[src/rtl/stb_cmd_issuer.sv]
// stb_cmd_issuer: command FIFO plus one-at-a-time issuer for the store-burst
// top level. Commands are queued, issued as a single-cycle stb_u_valid pulse,
// and the issuer waits for stb_d_valid && stb_d_done (or a timeout) before
// it moves on to the next command.
// Optional build macro: STB_CMD_FILTER_EN. When it is defined, queued commands
// whose SMC mask or byte-enable code is zero are discarded and counted in
// drop_count instead of being issued.
module stb_cmd_issuer #(
    parameter int ADDR_WIDTH     = 32,
    parameter int SMC_COUNT      = 6,
    parameter int DEPTH          = 8,
    parameter int TIMEOUT_CYCLES = 4096
) (
    input  logic                      clk,
    input  logic                      rst,
    input  logic                      cmd_valid,
    output logic                      cmd_ready,
    input  logic [SMC_COUNT-1:0]      cmd_smc_strb,
    input  logic [3:0]                cmd_byte_strb,
    input  logic [1:0]                cmd_brst,
    input  logic [ADDR_WIDTH-1:0]     cmd_gr_base_addr,
    input  logic [3:0]                cmd_ur_id,
    input  logic [10:0]               cmd_ur_addr,
    output logic                      stb_u_valid,
    output logic [SMC_COUNT-1:0]      stb_u_smc_strb,
    output logic [3:0]                stb_u_byte_strb,
    output logic [1:0]                stb_u_brst,
    output logic [ADDR_WIDTH-1:0]     stb_u_gr_base_addr,
    output logic [3:0]                stb_u_ur_id,
    output logic [10:0]               stb_u_ur_addr,
    input  logic                      stb_d_valid,
    input  logic                      stb_d_done,
    output logic                      stb_d_ready,
    output logic [$clog2(DEPTH):0]    fifo_count,
    output logic                      busy,
    output logic [15:0]               done_count,
    output logic [15:0]               drop_count,
    output logic                      timeout_err
);

    localparam int PTR_W = $clog2(DEPTH);
    localparam int CNT_W = PTR_W + 1;
    localparam int TMO_W = $clog2(TIMEOUT_CYCLES + 1);

    typedef struct packed {
        logic [SMC_COUNT-1:0]  smc_strb;
        logic [3:0]            byte_strb;
        logic [1:0]            brst;
        logic [ADDR_WIDTH-1:0] gr_base_addr;
        logic [3:0]            ur_id;
        logic [10:0]           ur_addr;
    } cmd_t;

    typedef enum logic [1:0] {
        ST_IDLE  = 2'd0,
        ST_ISSUE = 2'd1,
        ST_WAIT  = 2'd2,
        ST_GAP   = 2'd3
    } state_t;

    cmd_t             fifo_mem_r [DEPTH];
    logic [PTR_W-1:0] wr_ptr_r;
    logic [PTR_W-1:0] rd_ptr_r;
    logic [CNT_W-1:0] count_r;
    logic [CNT_W-1:0] count_nxt_s;
    logic             cmd_ready_r;

    state_t           state_r;
    logic [TMO_W-1:0] tmo_cnt_r;
    cmd_t             issue_r;
    logic             stb_u_valid_r;
    logic             stb_d_ready_r;
    logic [15:0]      done_count_r;
    logic             timeout_err_r;

    cmd_t             cmd_in_s;
    cmd_t             head_s;
    logic             push_s;
    logic             pop_s;
    logic             drop_s;

    assign cmd_in_s = '{smc_strb:     cmd_smc_strb,
                        byte_strb:    cmd_byte_strb,
                        brst:         cmd_brst,
                        gr_base_addr: cmd_gr_base_addr,
                        ur_id:        cmd_ur_id,
                        ur_addr:      cmd_ur_addr};
    assign head_s   = fifo_mem_r[rd_ptr_r];

    // The only pop point is IDLE with a non-empty queue; a full queue never accepts.
    assign push_s = cmd_valid && cmd_ready_r;
    assign pop_s  = (state_r == ST_IDLE) && (count_r != '0);

    // Next occupancy: simultaneous push and pop leaves the count unchanged.
    always_comb begin
        count_nxt_s = count_r;
        case ({push_s, pop_s})
            2'b10:   count_nxt_s = count_r + CNT_W'(1);
            2'b01:   count_nxt_s = count_r - CNT_W'(1);
            default: count_nxt_s = count_r;
        endcase
    end

    // Decide whether the head being popped is discarded instead of issued.
    always_comb begin
        drop_s = 1'b0;
`ifdef STB_CMD_FILTER_EN
        if (pop_s && ((head_s.smc_strb == '0) || (head_s.byte_strb == 4'h0))) begin
            drop_s = 1'b1;
        end else begin
            drop_s = 1'b0;
        end
`endif
    end

    // FIFO storage: data only, pointers guard validity so no reset needed.
    always_ff @(posedge clk) begin
        if (push_s) begin
            fifo_mem_r[wr_ptr_r] <= cmd_in_s;
        end
    end

    // FIFO pointers, occupancy and the registered not-full flag.
    always_ff @(posedge clk) begin
        if (rst) begin
            wr_ptr_r    <= '0;
            rd_ptr_r    <= '0;
            count_r     <= '0;
            cmd_ready_r <= 1'b1;
        end else begin
            if (push_s) begin
                wr_ptr_r <= wr_ptr_r + PTR_W'(1);
            end
            if (pop_s) begin
                rd_ptr_r <= rd_ptr_r + PTR_W'(1);
            end
            count_r     <= count_nxt_s;
            cmd_ready_r <= (count_nxt_s != CNT_W'(DEPTH));
        end
    end

    // Issue FSM with registered issue pulse, completion accept and status.
    always_ff @(posedge clk) begin
        if (rst) begin
            state_r       <= ST_IDLE;
            tmo_cnt_r     <= '0;
            issue_r       <= '0;
            stb_u_valid_r <= 1'b0;
            stb_d_ready_r <= 1'b0;
            done_count_r  <= 16'h0000;
            timeout_err_r <= 1'b0;
        end else begin
            case (state_r)
                ST_IDLE: begin
                    stb_u_valid_r <= 1'b0;
                    stb_d_ready_r <= 1'b0;
                    if (pop_s && !drop_s) begin
                        issue_r       <= head_s;
                        stb_u_valid_r <= 1'b1;
                        state_r       <= ST_ISSUE;
                    end
                end
                ST_ISSUE: begin
                    stb_u_valid_r <= 1'b0;
                    stb_d_ready_r <= 1'b1;
                    tmo_cnt_r     <= '0;
                    state_r       <= ST_WAIT;
                end
                ST_WAIT: begin
                    // Completion is checked first so it wins over a same-cycle timeout.
                    if (stb_d_valid && stb_d_done) begin
                        done_count_r  <= done_count_r + 16'd1;
                        stb_d_ready_r <= 1'b0;
                        state_r       <= ST_GAP;
                    end else if (tmo_cnt_r == TMO_W'(TIMEOUT_CYCLES - 1)) begin
                        timeout_err_r <= 1'b1;
                        stb_d_ready_r <= 1'b0;
                        state_r       <= ST_GAP;
                    end else begin
                        tmo_cnt_r <= tmo_cnt_r + TMO_W'(1);
                    end
                end
                ST_GAP: begin
                    stb_u_valid_r <= 1'b0;
                    stb_d_ready_r <= 1'b0;
                    state_r       <= ST_IDLE;
                end
                default: begin
                    stb_u_valid_r <= 1'b0;
                    stb_d_ready_r <= 1'b0;
                    state_r       <= ST_IDLE;
                end
            endcase
        end
    end

`ifdef STB_CMD_FILTER_EN
    logic [15:0] drop_count_r;

    // Count discarded heads; wraps naturally at 16 bits.
    always_ff @(posedge clk) begin
        if (rst) begin
            drop_count_r <= 16'h0000;
        end else if (drop_s) begin
            drop_count_r <= drop_count_r + 16'd1;
        end
    end

    assign drop_count = drop_count_r;
`else
    assign drop_count = 16'h0000;
`endif

    assign cmd_ready          = cmd_ready_r;
    assign fifo_count         = count_r;
    assign busy               = (state_r != ST_IDLE) || (count_r != '0);
    assign stb_u_valid        = stb_u_valid_r;
    assign stb_u_smc_strb     = issue_r.smc_strb;
    assign stb_u_byte_strb    = issue_r.byte_strb;
    assign stb_u_brst         = issue_r.brst;
    assign stb_u_gr_base_addr = issue_r.gr_base_addr;
    assign stb_u_ur_id        = issue_r.ur_id;
    assign stb_u_ur_addr      = issue_r.ur_addr;
    assign stb_d_ready        = stb_d_ready_r;
    assign done_count         = done_count_r;
    assign timeout_err        = timeout_err_r;

endmodule

[config.mk]
export PLATFORM = asap7
export DESIGN_NAME = stb_cmd_issuer
export DESIGN_NICKNAME = d
export VERILOG_FILES = /design/src/rtl/stb_cmd_issuer.sv
export SDC_FILE = /design/constraint.sdc
export NUM_CORES = 1
export LEC_CHECK = 0
export BUFFER_PORTS_ARGS = -buffer_cell BUFx2_ASAP7_75t_R
export CORE_MARGIN = 1.5
export CORE_UTILIZATION = 59
export CORNER = BC
export DETAILED_ROUTE_END_ITERATION = 7
export HOLD_SLACK_MARGIN = 2.0
export PLACE_DENSITY = 0.85
export SLEW_MARGIN = 20
export SYNTH_ARGS = -nofsm -noshare
export SYNTH_HDL_FRONTEND = slang
export SYNTH_SLANG_ARGS = --single-unit
[constraint.sdc]
# times in ps, capacitances in fF
create_clock -name clk -period 510 [get_ports clk]
set_clock_uncertainty 20 [all_clocks]
set_input_delay 102 -clock clk [delete_from_list [all_inputs] [get_ports clk]]
set_output_delay 102 -clock clk [all_outputs]
set_load 0.5 [all_outputs]
### Word-level counts from Yosys, hierarchy flattened

Memory sizes are Yosys's and may differ from the RTL's. A register that Yosys moved wholly into a read port is not among the register bits.
Cells that the tools add are included.

* register bits: 45
* bits in writable memories: 472
* output and inout port bits: 100
* logic and storage cells: 60
* memories kept: 1

* add/subtract/negate cells: 6
* equal/unequal tests: 11
* multiplexer cells: 15
* bitwise logic cells: 1
* reduce and logical (&&, ||, !) cells: 16

Memory list
* fifo_mem_r: words 8, bits a word 59, read ports 1, clocked after memory_dff 1, wr ports 1, line 61 `cmd_t fifo_mem_r [DEPTH];`

Operators by type and width (number)
* 13-bit 2-to-1 mux: 2
* 13-bit case mux with 2 select lines: 1
* 16-bit by 1-bit adder with 16-bit output (second input constant): 1
* 13-bit by 1-bit adder with 13-bit output (second input constant): 1
* 13-bit by 12-bit == test with 1-bit output (second input constant): 1
* 2-bit case mux with 4 select lines: 1
* 4-bit case mux with 2 select lines: 1
* 3-bit by 1-bit adder with 3-bit output (second input constant): 2
* 2-bit == test (second input constant): 3
* 2-bit 2-to-1 mux: 3
* 2-bit != test (second input constant): 3
* 2-bit AND reduction: 3
* 3-bit AND reduction: 2
* 2-bit nonzero test: 3
* 1-bit 2-to-1 mux: 5
* 4-bit by 1-bit adder with 4-bit output (second input constant): 1
* 2-bit by 1-bit == test with 1-bit output (second input constant): 2
* 4-bit != test (second input constant): 1
* 4-bit nonzero test: 1
* 2-bit OR reduction: 2
* 4-bit by 1-bit subtractor with 4-bit output (second input constant): 1
* 1-bit logical AND: 3
* 3-bit != test (second input constant): 1
* 1-bit case mux with 3 select lines: 1
* other kinds (4): 4

### Depth between registers and ports, before layout

Gate-level depths: netlist (run 1).

* depth in word-level cells: 5
* gate-level depth with buffers: 9

### Least setup slack after synthesis (run 1)

OpenSTA, ideal clock, no wires.

* kind: input to register
* start point: input port stb_d_valid
* end point: register done_count_r[15], in the netlist done_count[15]
* setup time: 5.7 ps
* arrival: 251.7 ps
* data required time: 484.3 ps
* path slack: 232.6 ps
* cell stages on the path: 5
* buffers on the path: 0
* cells stage by stage: NAND2x1 OR5x2 OR5x2 OR5x1 AND3x2

* word-level cells in the longest chain between the ends: 2

Ends and longest elaborated chain
* start: declaration: line 31 `input logic stb_d_valid,`
* 1-bit logical AND: line 171 `if (stb_d_valid && stb_d_done) begin`
* 2-bit AND reduction (no source line)
* end signal: assignment: line 172 `done_count_r <= done_count_r + 16'd1;`
* end: declaration: line 73 `logic [15:0] done_count_r;`

Every way passes these cells.
A chain may end at the register's enable or synchronous reset.

==> metrics, run 1 <==
status completed; wire length on M2 2.57 mm; Setup Buffers After CTS 0; VDD IR max 5780 µV; Seq/Total Area, Yosys 45.9%; capturing point of the worst reg2reg path stb_u_smc_strb[0]; startpoint of the worst hold path timeout_err; area leader, netlist DFFHQNx1; Yosys cell types 33; TNS Setup 0 ps; RSZ-0062 raised after global routing false; CTS Buffer Depth 3; post-route antenna net violation count 0; Initial Utilization 59.9%; Overflow after GRT 0; die height 27.9 µm; Post-synth top cells 576 x DFFHQNx1, 484 x AO21x1, 480 x NOR2x1, 347 x INVx1, 244 x NAND2x1; Hold Vio Cnt, Final 0; Layout area overhead 4.74%; Die ar. 779 µm²; worst path required time 553 ps; top routing layer in use M5; Max Fclk 2960 MHz; Port Buffers 147; Hold Path Sink timeout_err; first drt pass iteration count 4; Hold Crit Class flop to flop; Root Driver BUFx8; Critical Path AT 380 ps; wire per inst 2.20 µm; Fill cells 2,902; clk slew on worst S/H paths 16 ps; layout cell share with drive strength beyond 1 18.4%; antenna cell count 0; CTS tree done; CP startpoint kind flop; top cells by area, synth DFFHQNx1 46%, AO21x1 12%, NOR2x1 11%; Post-layout nets 2,983; WHS 16.7 ps; Worst-Skew Late Latency 80 ps; post-synth top area share 45.9%; Detailed Route WL 6.86 mm; vias per inst 7.74; top_reg_cell synth DFFHQNx1; ys async rst share 0%; vias post-DR 24,200; gpl congestion 0.553; Sequential Area 168 µm²; # clock sinks 576; Hold Crit Depth 1; minimum clock period 338 ps; dpl hpwl 4.23 mm; maximum net fanout on the critical path 68; Syn Inst Count 2,920; Avg Cell Area, Syn 0.125 µm²; Power Density 15,900 nW/µm²; routed wl M3 3.28 mm; Tcrit/Tclk final 66.2%; CTS buffer count 29; worst relative slew slack 22.7%; Yosys reg bits 576; drt initial violations 630; H-Tree Depth 1; Worst Reg2Reg Path Length in Cells 5; vias in the first global route 22,000; core area 612 µm²; Yosys warning count 1; DRC Markers 0; M4 wire len 822 µm; leakage power 238 nW; footprint of the multi-input gates 166 µm²; Core Rows 91; die width 27.9 µm; most common cell in the netlist DFFHQNx1; Critical Path Sink Type flop; largest net degree at the start of global routing 121; critical path class flop to flop; CTS resizes 0; fin. max-slew vios 0; Synth Cell Area 366 µm²; GRT Util Overall 10.3%; actual slew at the worst max-slew pin 247 ps; I/O pin cnt 164; Final Setup Violations 0; global-route wire length before repair 10.8 mm; Reg-to-Reg Start rd_ptr_r[0]; maxcap violations 0; FF-to-FF setup slack 172 ps; Hold-fix buffers, CTS 0
## registers in the layout, summed over array words and instances, names as in the netlist
name / flops
stb_u_brst: 2
stb_u_gr_base_addr: 32
stb_u_byte_strb: 4
done_count: 16
stb_u_smc_strb: 6
timeout_err: 1
fifo_mem_r: 472
wr_ptr_r: 3
stb_u_ur_id: 4
cmd_ready: 1
fifo_count: 4
rd_ptr_r: 3
stb_u_ur_addr: 11
stb_d_ready: 1
tmo_cnt_r: 13
state_r: 2
stb_u_valid: 1
## layout by cell type, fill, tap and decap left out, drive strengths merged
cell	Yosys	final
DFFHQN	576	576
AO21	484	484
NOR2	480	480
INV	349	355
NAND2	244	244
OA211	243	243
BUF	232	231
OR3	131	131
AO32	69	69
AND3	20	20
AND2	19	19
TIELO	1	16
OR4	14	14
XNOR2	10	10
OR5	9	9
OR2	7	7
OAI21	7	7
AND4	7	7
AOI21	5	5
AND5	4	4
AOI211	3	3
OA21	3	3
OA31	1	1
NOR3	1	1
FA	1	1
## worst max-delay path: stages (launching register included)
cell and delay, ps:
DFFHQNx3 107, BUFx6f 45, NAND2x1 29, OA211x2 24
OR3x1 13, AO32x1 18
## how the worst max path moves through the flow
stage / startpoint / to / slack, ps / cells after the start
6_report: rd_ptr_r[0] / stb_u_smc_strb[0] / 172 / 5
5_1_grt: rd_ptr_r[0] / stb_u_smc_strb[0] / 175 / 5
4_1_cts: fifo_count[0] / busy / 188 / 3
3_5_place_dp: cmd_valid / fifo_mem_r[3][25] / 148 / 7
3_3_place_gp: rst / stb_u_gr_base_addr[3] / 151 / 5
2_1_floorplan: stb_d_valid / done_count[15] / 233 / 5
## cell families after synthesis
family | count (synthesis) | share of synthesized area, %
flip-flops | 576 | 45.9
AO/OA/AOI/OAI | 815 | 22.2
buffers and inverters | 581 | 8.88
XOR/XNOR | 10 | 0.438
adder cells (fa/ha/maj) | 1 | 0.0557
AND/OR/NAND/NOR | 936 | 22.6
other | 1 | 0.0119
## cell type report
cell class              count  area share [%]
well taps                 182            1.38
inverters                 349            4.00
clock inverters             6           0.144
repair buffers            184            3.85
flip-flops and latches    576            43.8
clock buffers              47            3.34
tie cells                  16           0.182
multi-input cells        1762            43.3
## per-stage QoR
stage | instances | setup WS, ps | power (mW) | instance area (µm²) | utilization, %
floorplan | 2935 | 233 | 4.54 | 367 | -
global placement | 3069 | 151 | 4.79 | 370 | 60.5
detailed placement | 3069 | 148 | 4.83 | 370 | 60.5
CTS | 3122 | 188 | 6.10 | 384 | 62.7
global route | 3122 | 175 | 6.26 | 384 | 62.7
finish | 3122 | 172 | 6.10 | 384 | 62.7
## power by group
group          switching [mW]  internal (mW)  leakage (nW)  total, mW
sequential              0.349           2.50          85.6       2.85
combinational           0.864           1.07           139       1.94
clock                   0.592          0.722          13.1       1.31
## per-layer routing
metal | vias up | global-route usage, %
M1 | 9609 | -
M3 | 1412 | 21.1
M4 | 153 | 2.19
M6 | 0 | 0
M5 | 0 | 1.77
M2 | 13000 | 25.1
M7 | - | 0
(Power assumes the default switching activity.)
==> inputs of run 2 (changes only) <==
Clock period 510 ps to 326 ps, I/O delays scaled along.
==> run 2 against run 1 <==
Register-to-register slack worse by 110 ps. Wire length up 4.6%. Sequential power up 55%. Non-clock buffer count up 179. Largest cell class unchanged.
==> metrics, run 2 (synthesized netlist as in run 1, its figures left out) <==
H-Tree Depth 1; Die ar. 779 µm²; CTS resizes 0; slowest stage delay, CP 47 ps; minimum clock period 278 ps; Hold Crit Class input port to flop; worst-path cell chain AND4x1, NAND2x1, BUFx2; placed insts 3,101; Initial Utilization 59.9%; final cell count without fillers 3,300; VDD IR max 7960 µV; worst relative slew slack 52.4%; TNS Setup 0 ps; die height 27.9 µm; # clock sinks 576; Layout area overhead 8.59%; Post-layout nets 3,161; Setup Buffers After CTS 0; Hold-fix buffers, CTS 145; commonest non-fill, non-tap cells in the layout 574 x DFFHQNx1, 484 x AO21x1, 478 x NOR2x1; Critical Path AT 193 ps; Final Setup Violations 0; Finished Cell Area 398 µm²; Worst-Skew Late Latency 79 ps; overall power 9.48 mW; dpl hpwl 4.54 mm; maximum net fanout on the critical path 6; fin. max-slew vios 0; M4 wire len 890 µm; status completed; Tcrit/Tclk final 85.2%; post-route antenna net violation count 0; CTS Buffer Depth 3; CTS buffer count 28; leakage power 249 nW; Overflow after GRT 0; top routing layer in use M5; vias per inst 7.58; wire length on M2 2.56 mm; Power Density 23,800 nW/µm²; Sequential Area 168 µm²; first drt pass iteration count 6; clk slew on worst S/H paths 19 ps; vias in the first global route 23,000; Critical Path Sink Type output port; layout cell share with drive strength beyond 1 23.0%; RSZ-0062 raised after global routing false; core area 612 µm²; largest net degree at the start of global routing 121; worst path required time 241 ps; Slowest cell on crit path DFFHQNx1; gpl congestion 0.560; DRC Markers 0; Core Rows 91; CP startpoint kind flop; Port Buffers 147; maxcap violations 0; vias post-DR 25,000; most common cell after layout, fill and taps aside DFFHQNx1; max reg flops 472; actual slew at the worst max-slew pin 152 ps; Fill cells 2,965; critical path class flop to output port; crit-path leading delay family simple AND/OR/NAND/NOR gates; global-route wire length before repair 11.4 mm; Detailed Route WL 7.17 mm; I/O pin cnt 164; placed cell area 375 µm²; GRT Util Overall 10.8%; die width 27.9 µm; CTS tree done; wire per inst 2.17 µm; Max Fclk 3600 MHz; Hold Vio Cnt, Final 0; largest register by flop count fifo_mem_r; drt initial violations 806; Root Driver BUFx8; CP bufs+invs 1; routed wl M3 3.56 mm; antenna cell count 0; footprint of the multi-input gates 166 µm²
## run 2: cell count changes in the layout (fill, tap and decap cells not counted)
| cell | change |
|---|---|
| BUFx12 | -8 |
| BUFx2 | +150 |
| BUFx24 | +2 |
| BUFx3 | +10 |
| BUFx4f | +1 |
| BUFx6f | +21 |
| INVx3 | +2 |
| INVx5 | +1 |
| INVx8 | -1 |
## run 2: layout make-up
| type | count | area share (%) |
|---|---|---|
| Sequential cell | 576 | 42.2 |
| Multi-Input combinational cell | 1762 | 41.8 |
| Timing Repair Buffer | 363 | 7.51 |
| Inverter | 349 | 3.86 |
| Clock buffer | 44 | 2.94 |
| Tap cell | 182 | 1.33 |
| Tie cell | 16 | 0.176 |
| Clock inverter | 8 | 0.165 |
## run 2: through the flow
step           utilization [%]  hold slack, ps  setup slack [ps]
2_1_floorplan                -            14.8              78.1
3_3_place_gp              61.3            15.8              56.2
3_5_place_dp              61.3            16.8              52.9
4_1_cts                   65.0            2.02              44.0
5_1_grt                   65.0            2.31              40.3
6_report                  65.0            2.35              48.1
## run 2: power by group
group          total (mW)  switching [mW]  internal (mW)
Combinational        3.11            1.39           1.73
Clock                1.95           0.927           1.02
Sequential           4.42           0.516           3.90
Total                9.48            2.83           6.65
## run 2: routing by layer
layer	global-route usage, %	up-vias
M2	26.0	13400
M3	22.9	1541
M7	0	-
M6	0	0
M5	1.50	0
M1	-	9965
M4	1.94	153
## run 2: worst paths after layout
| kind | slack [ps] | endpoint | depth (start not counted) | start |
|---|---|---|---|---|
| setup / recovery | 48 | busy | 3 | fifo_count[0] |
| hold / removal | 2 | fifo_mem_r[1][15] | 3 | cmd_gr_base_addr[0] |
| setup reg to reg | 58 | stb_u_smc_strb[3] | 5 | rd_ptr_r[0] |
| hold reg to reg | 17 | tmo_cnt_r[12] | 1 | tmo_cnt_r[12] |
## run 2: worst min-delay path, stage by stage
cell    delay (ps)
BUFx2           10
BUFx2           18
AO21x1          18
==> inputs of run 3 (changes only) <==
Settings changed: BUFFER_PORTS_ARGS -buffer_cell BUFx2_ASAP7_75t_R to -buffer_cell BUFx4_ASAP7_75t_R, CORE_ASPECT_RATIO from default to 0.75, PLACE_DENSITY 0.85 to 0.8.
==> run 3 against run 2 <==
Count of clock-buffer cells in the layout decreased by 5. Total power grew 1.5%. Clock power is essentially flat. First-iteration DRC count shrank 18%. Critical endpoint unchanged.
==> metrics, run 3 (synthesized netlist as in run 1, its figures left out) <==
status completed; Hold Vio Cnt, Final 0; Power Density 23,900 nW/µm²; post-route antenna net violation count 0; die width 31.8 µm; placed insts 3,110; Hold Crit Class input port to flop; Tcrit/Tclk final 87.1%; Layout area overhead 9.90%; first drt pass iteration count 4; minimum clock period 284 ps; final worst setup slack 42.2 ps; DRC Markers 0; RSZ-0062 raised after global routing false; wire per inst 2.20 µm; worst slack, placed 55.6 ps; Setup Buffers After CTS 0; Initial Utilization 59.8%; Overflow after GRT 0; Detailed Route WL 7.28 mm; clk slew on worst S/H paths 21 ps; vias in the first global route 23,000; gpl congestion 0.551; maximum net fanout on the critical path 6; leakage power 254 nW; vias post-DR 25,100; global-route wire length before repair 11.5 mm; FF-to-FF setup slack 64 ps; worst path required time 241 ps; largest net degree at the start of global routing 121; Port Buffers 147; commonest non-fill, non-tap cells in the layout 573 x DFFHQNx1, 484 x AO21x1, 478 x NOR2x1; core area 613 µm²; actual slew at the worst max-slew pin 148 ps; Post-layout nets 3,149; Root Driver BUFx8; vias per inst 7.59; Die ar. 781 µm²; final cell count without fillers 3,303; Worst-Skew Late Latency 79 ps; dpl hpwl 4.49 mm; die height 24.6 µm; CTS Buffer Depth 3; drt initial violations 657; worst relative slew slack 53.8%; final cell utilization of the core 65.7%; I/O pin cnt 164; CTS buffer count 27; largest register by flop count fifo_mem_r; Critical Path Sink Type output port; # clock sinks 576; fin. max-slew vios 0; GRT Util Overall 10.8%; H-Tree Depth 1; antenna cell count 0; CTS tree done; critical path class flop to output port; CP startpoint kind flop; max reg flops 472; Core Rows 79; overall power 9.63 mW; Critical Path AT 199 ps; most common cell after layout, fill and taps aside DFFHQNx1; layout cell share with drive strength beyond 1 22.7%; TNS Setup 0 ps; Max Fclk 3520 MHz; VDD IR max 9860 µV; Final Setup Violations 0; maxcap violations 0
## run 3: changes by cell type in the layout (fill, tap and decap cells not counted), sizes merged
cell / delta
BUF: -16
INV: +1
CKINVDC: +2
## run 3: power by group
group / switching [mW] / internal, mW / total, mW
registers: 0.522 / 3.90 / 4.42
logic: 1.40 / 1.83 / 3.23
clock network: 0.950 / 1.03 / 1.98
total: 2.87 / 6.76 / 9.63
## run 3: final timing paths
path / from / endpoint / depth (start not counted)
worst min-delay path: cmd_ur_addr[3] / fifo_mem_r[7][3] / 3
worst max register to register: state_r[0] / cmd_ready / 8
worst max-delay path: fifo_count[0] / busy / 3
worst min register to register: tmo_cnt_r[12] / tmo_cnt_r[12] / 1
## run 3: timing repair
action                     CTS  global route
setup endpoints to repair    0             0
gates resized for setup      0             0
hold buffers               133            10
hold endpoints to repair   480            26
## run 3: final cells by class
type	instances	area, µm²
inverter	349	15.3
clock inverter	11	1.50
multi-input combinational	1762	166
tap	198	5.77
timing repair buffer	352	33.7
fill	2960	210
tie	16	0.700
sequential	576	168
clock buffer	39	11.4
## run 3: metal layers
metal	global-route usage [%]	up-vias	wire, µm
M1	-	9941	-
M2	25.9	13600	2730
M3	23.2	1384	3660
M4	1.41	182	676
M5	1.90	0	214
M6	0	0	0
M7	0	-	0
## run 3: per-stage QoR
stage / hold slack [ps] / area [µm²]
2_1_floorplan: 14.8 / 367
3_3_place_gp: 15.9 / 379
3_5_place_dp: 16.2 / 379
4_1_cts: 2.10 / 402
5_1_grt: 2.18 / 403
6_report: 2.63 / 403
## run 3: worst max-delay path: stages, from the launching register on
cell and delay (ps):
DFFHQNx1 48, AND4x1 39, NAND2x1 12, BUFx4 20
